**src/rtl/key_sw_capture_if.sv**
```systemverilog
// Board-side switch/button bundle for key_sw_capture: raw inputs in, conditioned levels,
// pulses and the capture register out.
interface key_sw_capture_if;
  logic [17:0] SW;
  logic [3:0]  KEY;
  logic [17:0] sw_stable;
  logic [3:0]  key_down;
  logic [3:0]  key_press;
  logic [3:0]  key_release;
  logic [15:0] capture_val;
  logic        capture_valid;
  logic [7:0]  press_count;

  modport master (
    output SW, KEY,
    input  sw_stable, key_down, key_press, key_release,
    input  capture_val, capture_valid, press_count
  );

  modport slave (
    input  SW, KEY,
    output sw_stable, key_down, key_press, key_release,
    output capture_val, capture_valid, press_count
  );
endinterface

```
**src/rtl/key_sw_capture.sv**
```systemverilog
// DE2-115 input front end: 2-flop sync + per-channel debounce of SW[17:0]/KEY[3:0],
// registered press/release pulses and a KEY[0]-triggered capture of SW[15:0].
module key_sw_capture #(
    parameter int DEBOUNCE_CYCLES = 500000,
    parameter int CNT_W           = 20
) (
    input logic            CLOCK_50,
    input logic            RESET_N,
    key_sw_capture_if.slave bus
);

    localparam int unsigned     NCH  = 22;
    // Channel order is {KEY[3:0], SW[17:0]}; idle is switches down, buttons released.
    localparam logic [NCH-1:0]  IDLE = {4'hF, 18'h0};
    localparam logic [CNT_W-1:0] LAST = CNT_W'(DEBOUNCE_CYCLES - 1);

    logic [NCH-1:0]   sync1, sync2, q;
    logic [CNT_W-1:0] cnt [NCH];

    logic [17:0] sw_stable_r;
    logic [3:0]  key_down_r, key_press_r, key_release_r;
    logic [15:0] capture_val_r;
    logic        capture_valid_r;
    logic [7:0]  press_count_r;

    logic [3:0]  down_next, press_next, release_next;

    always_ff @(posedge CLOCK_50) begin
        if (!RESET_N) begin
            sync1 <= IDLE;
            sync2 <= IDLE;
        end else begin
            sync1 <= {bus.KEY, bus.SW};
            sync2 <= sync1;
        end
    end

    always_ff @(posedge CLOCK_50) begin
        if (!RESET_N) begin
            q <= IDLE;
            for (int unsigned i = 0; i < NCH; i++) cnt[i] <= '0;
        end else begin
            for (int unsigned i = 0; i < NCH; i++) begin
                if (sync2[i] == q[i]) begin
                    cnt[i] <= '0;
                end else if (cnt[i] == LAST) begin
                    q[i]   <= sync2[i];
                    cnt[i] <= '0;
                end else begin
                    cnt[i] <= cnt[i] + 1'b1;
                end
            end
        end
    end

    // Edges are detected against the registered level so pulse and level change together.
    always_comb begin
        down_next    = ~q[21:18];
        press_next   = down_next & ~key_down_r;
        release_next = ~down_next & key_down_r;
    end

    always_ff @(posedge CLOCK_50) begin
        if (!RESET_N) begin
            sw_stable_r     <= '0;
            key_down_r      <= '0;
            key_press_r     <= '0;
            key_release_r   <= '0;
            capture_val_r   <= '0;
            capture_valid_r <= 1'b0;
            press_count_r   <= '0;
        end else begin
            sw_stable_r     <= q[17:0];
            key_down_r      <= down_next;
            key_press_r     <= press_next;
            key_release_r   <= release_next;
            capture_valid_r <= press_next[0] & ~press_next[1];
            // Clear on KEY[1] overrides a same-cycle capture; the count still advances.
            if (press_next[1])
                capture_val_r <= '0;
            else if (press_next[0])
                capture_val_r <= sw_stable_r[15:0];
            if (press_next[0])
                press_count_r <= press_count_r + 8'd1;
        end
    end

    assign bus.sw_stable     = sw_stable_r;
    assign bus.key_down      = key_down_r;
    assign bus.key_press     = key_press_r;
    assign bus.key_release   = key_release_r;
    assign bus.capture_val   = capture_val_r;
    assign bus.capture_valid = capture_valid_r;
    assign bus.press_count   = press_count_r;

endmodule
```
**src/flat_wrapper.sv**
```systemverilog
// flat-port wrapper written by rule: the top's interface ports become plain ports
module key_sw_capture_flat 
#(
    parameter int DEBOUNCE_CYCLES = 500000,
    parameter int CNT_W           = 20
)
  (CLOCK_50, RESET_N, bus_SW, bus_KEY, bus_sw_stable, bus_key_down, bus_key_press, bus_key_release, bus_capture_val, bus_capture_valid, bus_press_count);
  key_sw_capture_if bus_i ();
  input logic CLOCK_50;
  input logic RESET_N;
  input wire logic [$bits(bus_i.SW)-1:0] bus_SW;
  input wire logic [$bits(bus_i.KEY)-1:0] bus_KEY;
  output wire logic [$bits(bus_i.sw_stable)-1:0] bus_sw_stable;
  output wire logic [$bits(bus_i.key_down)-1:0] bus_key_down;
  output wire logic [$bits(bus_i.key_press)-1:0] bus_key_press;
  output wire logic [$bits(bus_i.key_release)-1:0] bus_key_release;
  output wire logic [$bits(bus_i.capture_val)-1:0] bus_capture_val;
  output wire logic [$bits(bus_i.capture_valid)-1:0] bus_capture_valid;
  output wire logic [$bits(bus_i.press_count)-1:0] bus_press_count;
  assign bus_i.SW = bus_SW;
  assign bus_i.KEY = bus_KEY;
  assign bus_sw_stable = bus_i.sw_stable;
  assign bus_key_down = bus_i.key_down;
  assign bus_key_press = bus_i.key_press;
  assign bus_key_release = bus_i.key_release;
  assign bus_capture_val = bus_i.capture_val;
  assign bus_capture_valid = bus_i.capture_valid;
  assign bus_press_count = bus_i.press_count;
  key_sw_capture #(.DEBOUNCE_CYCLES(DEBOUNCE_CYCLES), .CNT_W(CNT_W)) u_core (.CLOCK_50(CLOCK_50), .RESET_N(RESET_N), .bus(bus_i));
endmodule
```
**config.mk**
```make
export PLATFORM = ihp-sg13g2
export DESIGN_NAME = key_sw_capture_flat
export DESIGN_NICKNAME = d
export VERILOG_FILES = /design/src/rtl/key_sw_capture_if.sv /design/src/rtl/key_sw_capture.sv /design/src/flat_wrapper.sv
export SDC_FILE = /design/constraint.sdc
export NUM_CORES = 1
export LEC_CHECK = 0
export BUFFER_PORTS_ARGS = -buffer_cell sg13g2_buf_1
export CAP_MARGIN = 20
export CORE_ASPECT_RATIO = 0.75
export CORE_MARGIN = 25
export CORE_UTILIZATION = 55
export DETAILED_ROUTE_END_ITERATION = 12
export PLACE_DENSITY = 0.75
export SLEW_MARGIN = 0
export SYNTH_ARGS = -nofsm -noshare
export SYNTH_HDL_FRONTEND = slang
export SYNTH_SLANG_ARGS = --single-unit
```
**constraint.sdc**
```tcl
create_clock -name CLOCK_50 -period 1.9 [get_ports CLOCK_50]
set_clock_uncertainty 0.05 [all_clocks]
set_input_delay 0.57 -clock CLOCK_50 [delete_from_list [all_inputs] [get_ports CLOCK_50]]
set_output_delay 0.57 -clock CLOCK_50 [all_outputs]
set_load 0.1 [all_outputs]
```
==> After elaboration in Yosys (flattened, before gate mapping) <==
Memory sizes are Yosys's and may differ from the RTL's.
Index checks and enable logic that the tools add are counted.
{ "totals": {"out_inout_bits": 55, "reg_bits": 121, "input_bits": 24, "elab_cells": 527, "mem_count": 1, "ram_bits": 440} }
{ "memory_table": {"columns": ["memory", "words", "width", "rd", "rd_clocked_by_memory_dff", "write_ports", "line_no", "source"], "rows": [
  ["u_core.cnt", 22, 20, 22, 0, 22, "key_sw_capture.sv:18", "logic [CNT_W-1:0] cnt [NCH];"]
]} }
{ "classes": {"mux": 309, "n_addsub": 23, "n_eq_ne": 44, "bitwise_logic": 96, "reduce_logical": 23} }
{ "op_table": {"columns": ["operator", "count"], "rows": [
  ["$mux 20", 66],
  ["$add 20x1->20 const B", 22],
  ["$eq 20x19->1 const B", 22],
  ["$mux 1", 243],
  ["$or 1x1->1", 66],
  ["$reduce_and 2->1", 22],
  ["$not 1->1", 24],
  ["$eq 1x1->1", 22],
  ["$not 4->4", 3],
  ["$add 8x1->8 const B", 1],
  ["$and 4x4->4", 2],
  ["$reduce_or 2->1", 1],
  ["$and 1x1->1", 1]
]} }

==> Logic depth before layout (Yosys ltp) <==
Gate-level depths: netlist (run 1).
{ "depth": {"word_depth": 7, "mapped_depth": 10, "depth_no_buf": 5} }

==> Worst setup path after synthesis (run 1) <==
OpenSTA, ideal clock, no wires.
{ "synth_path": {"kind": "input port to flip-flop", "start": "input port RESET_N", "end": "memory u_core.cnt[17][16] (netlist: u_core.cnt[4][36])", "setup_ns": 0.121, "setup_slack_ns": 0.539, "t_arrival_ns": 1.190, "n_path_buf": 4, "path_stages": 7, "t_required_ns": 1.729, "cell_sequence": "buf_2 -> buf_2 -> nand2_1 -> or2_2 -> buf_8 -> buf_8 -> nor2_1"} }
{ "synth_lines": {"columns": ["element", "line_no", "source"], "rows": [
  ["start, declared", "flat_wrapper.sv:10", "input logic RESET_N;"],
  ["end, declared", "key_sw_capture.sv:18", null]
]} }

==> impl_metrics.toml, run 1 <==
[timing]
tns_ps = 0
fmax_ghz = 0.635
hold_viol_final = 0
fin_crit_ps = 1570
tightest_slew_ps = 499
setup_violations = 0
finalMaxSlewViolations = 0
rsz0062_at_grt = "false"
drv_fanout = 1
fin_crit_sh = 0.829
max_slew_margin = 0.801

[route]
first_pass_iters = 4
drt-metal2-wl_mm = 40.0
ant_nets = 0
metal4WireLength_um = 899
routedWlPerCell_um = 20.2
drt_iter0_drc = 897
wl_metal3_mm = 25.4
vias = 17569
drcViolationCount = 0
vias_per_cell = 5.34
routed_wirelength_mm = 66.4

[clock_tree]
htreeDepth = 4
cts_setup_buffers = 0
clk_pin_slew_ps = 30
cts_resized = 0
cts_buffers = 88
root_buffer = "buf_16"
cts_sinks = 561
clockBufferDepth = 3
cts_tree = "built"
clkLatencyLatePin_ps = 320
cts_hold_buf = 0

[finish]
layout.nets = 3302
insertedDiodeCount = 0
fillers = 4335
drive_gt1_frac = 0.0441
area_growth_pct = 11.8
design_area_um2 = 56400

[critical_path]
criticalPathCategory = "reg2reg"
endpoint_kind = "flop"
cp_max_fo = 8
ff2ff_path_depth = 6
r2r-end = "u_core.cnt[1][38]$_SDFF_PN0_"
r2r-start = "u_core.cnt[1][20]$_SDFF_PN0_"
r2r_slack_ps = 330
crit_arrival_ps = 1730
cp.required_ps = 2050
cp-start-kind = "flop"

[min_path]
hold_class = "reg2reg"
min-delay-start = "u_core.bus.key_down[3]$_SDFF_PN0_"
min_path_cells = 1
hold_end = "u_core.bus.key_press[3]$_SDFF_PN0_"

[floorplanning]
chipWidth_um = 400
core_um2 = 89700
rows = 68
pin_count = 79
die-height_um = 312
initial_core_util = 0.562
die-area_um2 = 125000
taps = 0

[synthesis]
netlist_area_um2 = 50400
synthCells = 2792
yosysWarnings = 2
syn_area_per_cell_um2 = 18.1
synth_cell_types = 34
ys_seq_area_frac = 0.545
ys_ff_latch = 561
ys.flop_type = "dfrbpq_1"

[power_and_ir_drop]
pwr-share-seq = 0.587
power.switching_mw = 3.77
ir_drop_mv = 9.48
pwr-share-clk = 0.402
sw_frac_of_total = 0.138
p_leak_nw = 2380
powerDensity_nw_per_um2 = 485
combPwrFrac = 0.010
p_total_mw = 27.3
p_int_mw = 23.6

[global_routing]
grt_pass1_wl_mm = 111
grt_start_max_net_pins = 17
grt-ovfl-total = 0
antenna_found_initial = 0
grt.total_usage = 0.0700
grt_pass1_vias = 18497

[placed_design]
io_buffer_count = 78
dpl.hpwl_mm = 48.9
gp_congestion = 0.455
placed_cell_area_um2 = 51900

[run_status]
outcome = "finished with violations"
violations = "fanout limit"

[job]
cap_violations = 0
cells in the mapped netlist, types with 3 or more instances:
library cell / instances / share of area
a21oi_1: 31 / 0.0056
nand2_1: 194 / 0.028
nor3_2: 4 / 0.0013
buf_4: 44 / 0.013
xnor2_1: 205 / 0.059
o21ai_1: 12 / 0.0022
buf_8: 55 / 0.026
nand4_1: 100 / 0.022
and2_1: 81 / 0.015
nand3b_1: 5 / 0.0013
or3_1: 5 / 0.0013
buf_2: 92 / 0.017
or4_1: 3 / 0.00086
nor4_2: 16 / 0.0069
or2_1: 25 / 0.0045
mux2_1: 4 / 0.0014
xor2_1: 236 / 0.068
nand2b_1: 30 / 0.0054
buf_1: 148 / 0.021
nor2_1: 489 / 0.070
nand3_1: 140 / 0.025
and4_1: 51 / 0.015
nor4_1: 65 / 0.014
nor3_1: 58 / 0.010
and3_1: 33 / 0.0083
nor2_2: 11 / 0.0024
dfrbpq_1: 561 / 0.54
inv_1: 80 / 0.0086
nor2b_1: 8 / 0.0014
power by group through the flow:
stage | Combinational [mW] | Clock (mW) | Sequential (mW)
after floorplan | 0.261 | 0 | 16.2
after global placement | 0.260 | 0 | 16.2
after detailed placement | 0.264 | 0 | 16.2
after CTS | 0.265 | 11.2 | 16.1
after global routing | 0.337 | 11.6 | 16.1
final | 0.285 | 11.0 | 16.1
per-stage QoR:
step | worst slack, ps | util | cells | hold slack [ps]
3_5_place_dp | 161 | 0.579 | 3188 | 202
4_1_cts | 254 | 0.629 | 3287 | 208
3_3_place_gp | 201 | 0.579 | 3188 | 199
5_1_grt | 182 | 0.629 | 3287 | 212
6_report | 325 | 0.629 | 3287 | 207
2_1_floorplan | 539 | - | 3352 | 199
cell type report:
type | instances | area (um2) | area share
flip-flops and latches | 561 | 27500 | 0.487
multi-input cells | 1810 | 18600 | 0.330
clock buffers | 98 | 4450 | 0.0788
tie cells | 561 | 4070 | 0.0722
repair buffers | 176 | 1330 | 0.0235
inverters | 80 | 435 | 0.00772
clock inverters | 1 | 5.44 | 0.0000965
logic make-up (layout without fill, tap and decap cells):
family	Yosys count	in the layout	share of synthesized area
other cells	1	561	0.000144
mux	4	4	0.00144
compound gates	44	44	0.00802
buf+inv	420	355	0.0857
simple gates	1321	1321	0.233
flops	561	561	0.545
xor+xnor	441	441	0.127
critical path: stages (launching register included):
cell,delay [ps]
dfrbpq_1,230
nand4_1,260
nor4_2,390
buf_2,200
nand4_1,140
xor2_1,120
nor2_1,60
routing by layer:
layer	up-vias	share of wire	track usage
Metal1	9792	-	-
Metal2	7593	0.60	0.186
Metal5	-	0.00045	0
Metal4	2	0.014	0.000502
Metal3	182	0.38	0.102
placed cells by master, fill, tap and decap left out:
cell | Yosys | routed
and3_1 | 33 | 33
nor4_1 | 65 | 65
or4_1 | 3 | 3
tiehi | 1 | 561
dfrbpq_1 | 561 | 561
nor2_2 | 11 | 11
mux2_1 | 4 | 4
buf_8 | 55 | 2
or2_2 | 1 | 1
buf_1 | 148 | 164
or3_1 | 5 | 5
a21oi_1 | 31 | 31
xnor2_1 | 205 | 205
nor2b_1 | 8 | 8
buf_16 | 1 | 98
nor2_1 | 489 | 489
inv_1 | 80 | 81
nand2_1 | 194 | 194
or2_1 | 25 | 25
nor3_2 | 4 | 4
nand2_2 | 2 | 2
buf_2 | 92 | 10
o21ai_1 | 12 | 12
xor2_1 | 236 | 236
nor4_2 | 16 | 16
a21oi_2 | 1 | 1
nor3_1 | 58 | 58
nand3b_1 | 5 | 5
and4_1 | 51 | 51
nand4_1 | 100 | 100
nand3_1 | 140 | 140
and2_1 | 81 | 81
nand2b_1 | 30 | 30
worst max path at each step:
stage	start	endpoint	cells after the start
6_report	u_core.cnt[1][20]$_SDFF_PN0_	u_core.cnt[1][38]$_SDFF_PN0_	6
2_1_floorplan	RESET_N	u_core.cnt[4][36]$_SDFF_PN0_	7
3_3_place_gp	RESET_N	u_core.cnt[1][37]$_SDFF_PN0_	7
5_1_grt	u_core.cnt[3][40]$_SDFF_PN0_	u_core.cnt[3][53]$_SDFF_PN0_	6
3_5_place_dp	RESET_N	u_core.cnt[5][16]$_SDFF_PN0_	7
4_1_cts	u_core.bus.sw_stable[12]$_SDFF_PN0_	bus_sw_stable[12]	1
state kept, by name, indices dropped and copies added (netlist names):
register	cells
u_core.cnt	440
u_core.bus.capture_val	16
u_core.bus.sw_stable	18
u_core.bus.key_press	4
u_core.bus.key_down	4
u_core.q	22
u_core.bus.capture_valid	1
u_core.sync2	22
u_core.bus.press_count	8
u_core.bus.key_release	4
u_core.sync1	22
(Power assumes the default switching activity.)
==> run 2, diff against run 1 <==
- ABC_AREA: unset -> 1
- clock period: 1.9 -> 1.45 ns (I/O delays scaled with it)
==> impl_metrics.toml, run 2 <==
[critical_path]
startpoint = "u_core.cnt[1][20]$_SDFF_PN0_"
endpoint_kind = "flop"
r2r_slack_ps = -340
max_stage_delay_ps = 190
cp_max_fo = 4
r2r-start = "u_core.cnt[1][20]$_SDFF_PN0_"
criticalPathCategory = "reg2reg"
critPathCapture = "u_core.cnt[1][39]$_SDFF_PN0_"
r2r-end = "u_core.cnt[1][39]$_SDFF_PN0_"
ff2ff_path_depth = 17
crit_chain = "nand2_2 -> nor2b_2 -> nand2_2 -> nor2b_2 -> nand2_2 -> nor2b_2 -> buf_2 -> nand2_2 -> nor2_2 -> nand3_1 -> nor3_2 -> nand3_1 -> buf_4 -> nor3_2 -> nand3_1 -> nand2_1 -> nor2_1"
cp_common_cell = "nand2_2"
slowest_stage = "dfrbpq_2"
crit_arrival_ps = 1940
cp-start-kind = "flop"
cp.required_ps = 1600

[clock_tree]
cts_buffers = 88
cts_sinks = 561
clk_pin_slew_ps = 20
cts_tree = "built"
root_buffer = "buf_16"
clockBufferDepth = 3
htreeDepth = 4
clkLatencyLatePin_ps = 320
cts_hold_buf = 0

[timing]
fin_crit_sh = 1.24
layout_setup_ws_ps = -342
hold_viol_final = 0
fin_crit_ps = 1790
setup_violations = 140
fmax_ghz = 0.558
max_slew_margin = 0.821
tightest_slew_ps = 448
rsz0062_at_grt = "true"
finalMaxSlewViolations = 0
drv_fanout = 1
tns_ps = -22720

[floorplanning]
pin_count = 79
chipWidth_um = 383
rows = 65
initial_core_util = 0.560
taps = 0
die-height_um = 299
die-area_um2 = 115000
core_um2 = 81500

[synthesis]
netlist_area_um2 = 45600
yosys-top-cells-area = "dfrbpq_1 60%, nor2_1 8.6%, nor3_1 8.1%, inv_1 5.1%, nand2_1 3.5%"
ys_ff_latch = 561
ys.flop_type = "dfrbpq_1"
synth_top_area_share = 0.602
yosysWarnings = 2
synth_commonest_cells = "561 x dfrbpq_1, 540 x nor2_1, 428 x inv_1, 406 x nor3_1, 217 x nand2_1"
ys_seq_area_frac = 0.602
synthCells = 2789
yosysMostFrequentCell = "dfrbpq_1"
synth_cell_types = 31
synth_top_cell_by_area = "dfrbpq_1"
syn_area_per_cell_um2 = 16.4

[finish]
insertedDiodeCount = 0
layout_commonest_cell = "buf_1"
area_growth_pct = 39.5
final_util = 0.781
layout.nets = 4340
drive_gt1_frac = 0.217
regMostFlops = "u_core.cnt"
final_cell_mix = "725 x buf_1, 561 x tiehi, 516 x dfrbpq_1"
largest_reg_flops = 440
fillers = 3153
design_area_um2 = 63600

[route]
drcViolationCount = 0
vias = 22222
first_pass_iters = 5
ant_nets = 0
routed_wirelength_mm = 85.1
routedWlPerCell_um = 19.7
vias_per_cell = 5.14
drt_iter0_drc = 1228

[min_path]
hold_class = "reg2reg"

[placed_design]
dpl.hpwl_mm = 52.9
io_buffer_count = 78
placed_cell_area_um2 = 54200
gp_congestion = 0.422

[global_routing]
grt_pass1_vias = 22619
grt_start_max_net_pins = 17
grt_pass1_wl_mm = 138
grt.total_usage = 0.0950
antenna_found_initial = 0
grt-ovfl-total = 0

[run_status]
violations = "fanout limit, setup timing"
outcome = "finished with violations"

[power_and_ir_drop]
p_leak_nw = 1560
powerDensity_nw_per_um2 = 566
ir_drop_mv = 11.8

[job]
cap_violations = 0
[run 2: critical path, delay by kind of cell, from the launching register on]
family,cells,cell delay [ps]
buf+inv,2,210
simple gates,15,1230
flops,1,190
[run 2: timing repair]
item / 4_1_cts / 5_1_grt
pin swaps: 92 / 184
setup endpoints to repair: 120 / 330
setup buffers: 484 / 196
resized for setup: 101 / 387
[run 2: kinds of logic after synthesis]
family,after synthesis,synth area share
xor gates and xnor gates,13,0.00414
DFF,561,0.602
and+or+nand+nor,1578,0.303
buffers and inverters,504,0.0635
AOI/OAI and AO/OA,132,0.0263
other,1,0.000159
[run 2: worst min path at each step]
stage                                      startpoint                     endpoint  slack, ps  depth (start not counted)
after floorplan            u_core.sync1[0]$_SDFF_PN0_   u_core.sync2[0]$_SDFF_PN0_        190                          2
after detailed placement  u_core.sync1[17]$_SDFF_PN0_  u_core.sync2[17]$_SDFF_PN0_        200                          2
after global placement    u_core.sync1[13]$_SDFF_PN0_  u_core.sync2[13]$_SDFF_PN0_        200                          2
final                     u_core.sync1[17]$_SDFF_PN0_  u_core.sync2[17]$_SDFF_PN0_        200                          2
after CTS                                   bus_SW[7]   u_core.sync1[7]$_SDFF_PN0_        140                          3
after global routing                        bus_SW[9]   u_core.sync1[9]$_SDFF_PN0_        140                          3
[run 2: final cells by class]
cell class,instances,area [um2],share of cell area
clock buffers,98,4450,0.0698
clock inverters,1,5.44,0.0000855
inverters,429,2520,0.0395
multi-input cells,1723,16900,0.266
flip-flops and latches,561,27600,0.433
tie cells,561,4070,0.0640
repair buffers,952,8140,0.128
[run 2: per-layer routing]
metal   wire length [um]  global-route usage  share of wire
Metal2             52800               0.273           0.62
Metal3             28700               0.118           0.34
Metal4              3520             0.00678          0.041
Metal5                 0                   0              0
[run 2: metrics by stage]
step	hold WS (ps)	setup slack (ps)	power (mW)	cells
6_report	203	-342	36.0	4325
2_1_floorplan	191	-191	21.5	3349
4_1_cts	140	-239	36.0	4429
3_5_place_dp	196	-303	21.6	3848
5_1_grt	143	-489	36.8	4325
3_3_place_gp	195	-102	21.6	3847
[run 2: where the power goes]
group,switching [mW],internal [mW]
registers,0.0234,21.0
logic,0.358,0.132
clock network,4.70,9.80
==> run 3, diff against run 2 <==
- clock period: 1.45 -> 1.75 ns (I/O delays scaled with it)
==> impl_metrics.toml, run 3 (synthesized netlist as in run 2, its figures left out) <==
[route]
routedWlPerCell_um = 18.8
first_pass_iters = 5
wl_metal3_mm = 27.1
vias = 20495
ant_nets = 0
routed_wirelength_mm = 74.6
drt_iter0_drc = 1183
drcViolationCount = 0
metal4WireLength_mm = 2.62
vias_per_cell = 5.16
drt-metal2-wl_mm = 44.9

[global_routing]
grt.total_usage = 0.0783
antenna_found_initial = 0
grt_pass1_vias = 19719
grt_pass1_wl_mm = 115
grt_start_max_net_pins = 17
grt-ovfl-total = 0

[finish]
insertedDiodeCount = 0
largest_reg_flops = 440
regMostFlops = "u_core.cnt"
final_cell_mix = "561 x tiehi, 560 x buf_1, 521 x dfrbpq_1"
drive_gt1_frac = 0.129
multi_input_area_um2 = 15900
layout_commonest_cell = "tiehi"
area_growth_pct = 29.0
layout.nets = 3988
seq_area_um2 = 27600
fillers = 3528

[min_path]
hold_class = "reg2reg"
min_path_cells = 2

[placed_design]
gp_congestion = 0.427
io_buffer_count = 78
dpl.hpwl_mm = 50.4

[timing]
rsz0062_at_grt = "true"
drv_fanout = 1
fin_crit_sh = 1.03
tns_ps = -119
tightest_slew_ps = 475
fmax_ghz = 0.557
setup_violations = 5
hold_viol_final = 0
finalMaxSlewViolations = 0
fin_crit_ps = 1800
layout_setup_ws_ps = -46.7
max_slew_margin = 0.811
whs_ps = 200

[floorplanning]
rows = 65
die-area_um2 = 115000
pin_count = 79
core_um2 = 81500
die-height_um = 299
taps = 0
initial_core_util = 0.560
chipWidth_um = 383

[clock_tree]
clk_pin_slew_ps = 20
cts_buffers = 88
root_buffer = "buf_16"
cts_hold_buf = 0
htreeDepth = 4
clockBufferDepth = 3
cts_sinks = 561
clkLatencyLatePin_ps = 330
cts_tree = "built"

[critical_path]
crit_arrival_ps = 1940
criticalPathCategory = "reg2reg"
ff2ff_path_depth = 20
cp.required_ps = 1890
cp_max_fo = 3
cp-start-kind = "flop"
endpoint_kind = "flop"

[power_and_ir_drop]
p_leak_nw = 1760
ir_drop_mv = 12.0
powerDensity_nw_per_um2 = 505

[job]
cap_violations = 0

[run_status]
violations = "fanout limit, setup timing"
outcome = "finished with violations"
run 3: cell types whose count changed in the layout (fill, tap and decap cells not counted), sizes merged:
cell,delta
buf,-352
run 3: metal layers:
layer | global-route usage | vias up | share of wire
Metal1 | - | 11156 | -
Metal2 | 0.211 | 8936 | 0.60
Metal3 | 0.110 | 401 | 0.36
Metal4 | 0.00239 | 2 | 0.035
Metal5 | 0 | - | 0.00011
run 3: power by group:
group | internal (mW) | switching, mW
Clock | 8.12 | 3.82
Sequential | 17.4 | 0.0205
Combinational | 0.0671 | 0.267
Total | 25.6 | 4.10
run 3: cell type report:
type / count / area share
Clock buffer: 98 / 0.0756
Clock inverter: 1 / 0.0000925
Inverter: 429 / 0.0402
Multi-Input combinational cell: 1723 / 0.270
Sequential cell: 561 / 0.468
Tie cell: 561 / 0.0692
Timing Repair Buffer: 600 / 0.0764
run 3: worst paths after layout:
check	from	to	slack, ps
worst min-delay path	u_core.sync1[13]$_SDFF_PN0_	u_core.sync2[13]$_SDFF_PN0_	200
worst max-delay path	u_core.cnt[3][41]$_SDFF_PN0_	u_core.cnt[3][43]$_SDFF_PN0_	-50
worst min register to register	u_core.sync1[13]$_SDFF_PN0_	u_core.sync2[13]$_SDFF_PN0_	200
worst max register to register	u_core.cnt[3][41]$_SDFF_PN0_	u_core.cnt[3][43]$_SDFF_PN0_	-50
run 3: timing repair:
action	CTS	global route
endpoints found under the setup margin	35	148
endpoints found under the hold margin	0	0
resized for setup	36	177
pin swaps	43	142
setup buffers	137	228
run 3: critical path, cell delays in order, from the launching register on:
cell	delay [ps]
dfrbpq_1	190
nand2_2	70
nor2b_2	80
buf_1	90
buf_1	70
buf_1	60
buf_1	80
buf_1	80
buf_1	70
buf_1	70
buf_1	60
buf_1	70
buf_1	80
buf_1	70
buf_1	70
buf_1	70
buf_1	70
buf_1	70
buf_1	70
nor2_1	30
nor3_1	90
run 3: stage by stage:
| stage | utilization | power, mW | cells | setup WS (ps) | cell area (um2) |
|---|---|---|---|---|---|
| 6_report | 0.722 | 29.7 | 3973 | -46.7 | 58800 |
| 5_1_grt | 0.722 | 30.4 | 3973 | -192 | 58800 |
| 4_1_cts | 0.698 | 29.8 | 3792 | -28.2 | 56800 |
| 3_5_place_dp | 0.629 | 17.9 | 3556 | -54.4 | 51300 |
| 3_3_place_gp | 0.629 | 17.9 | 3556 | 16.9 | 51300 |
| 2_1_floorplan | - | 17.8 | 3349 | 62.6 | 49700 |
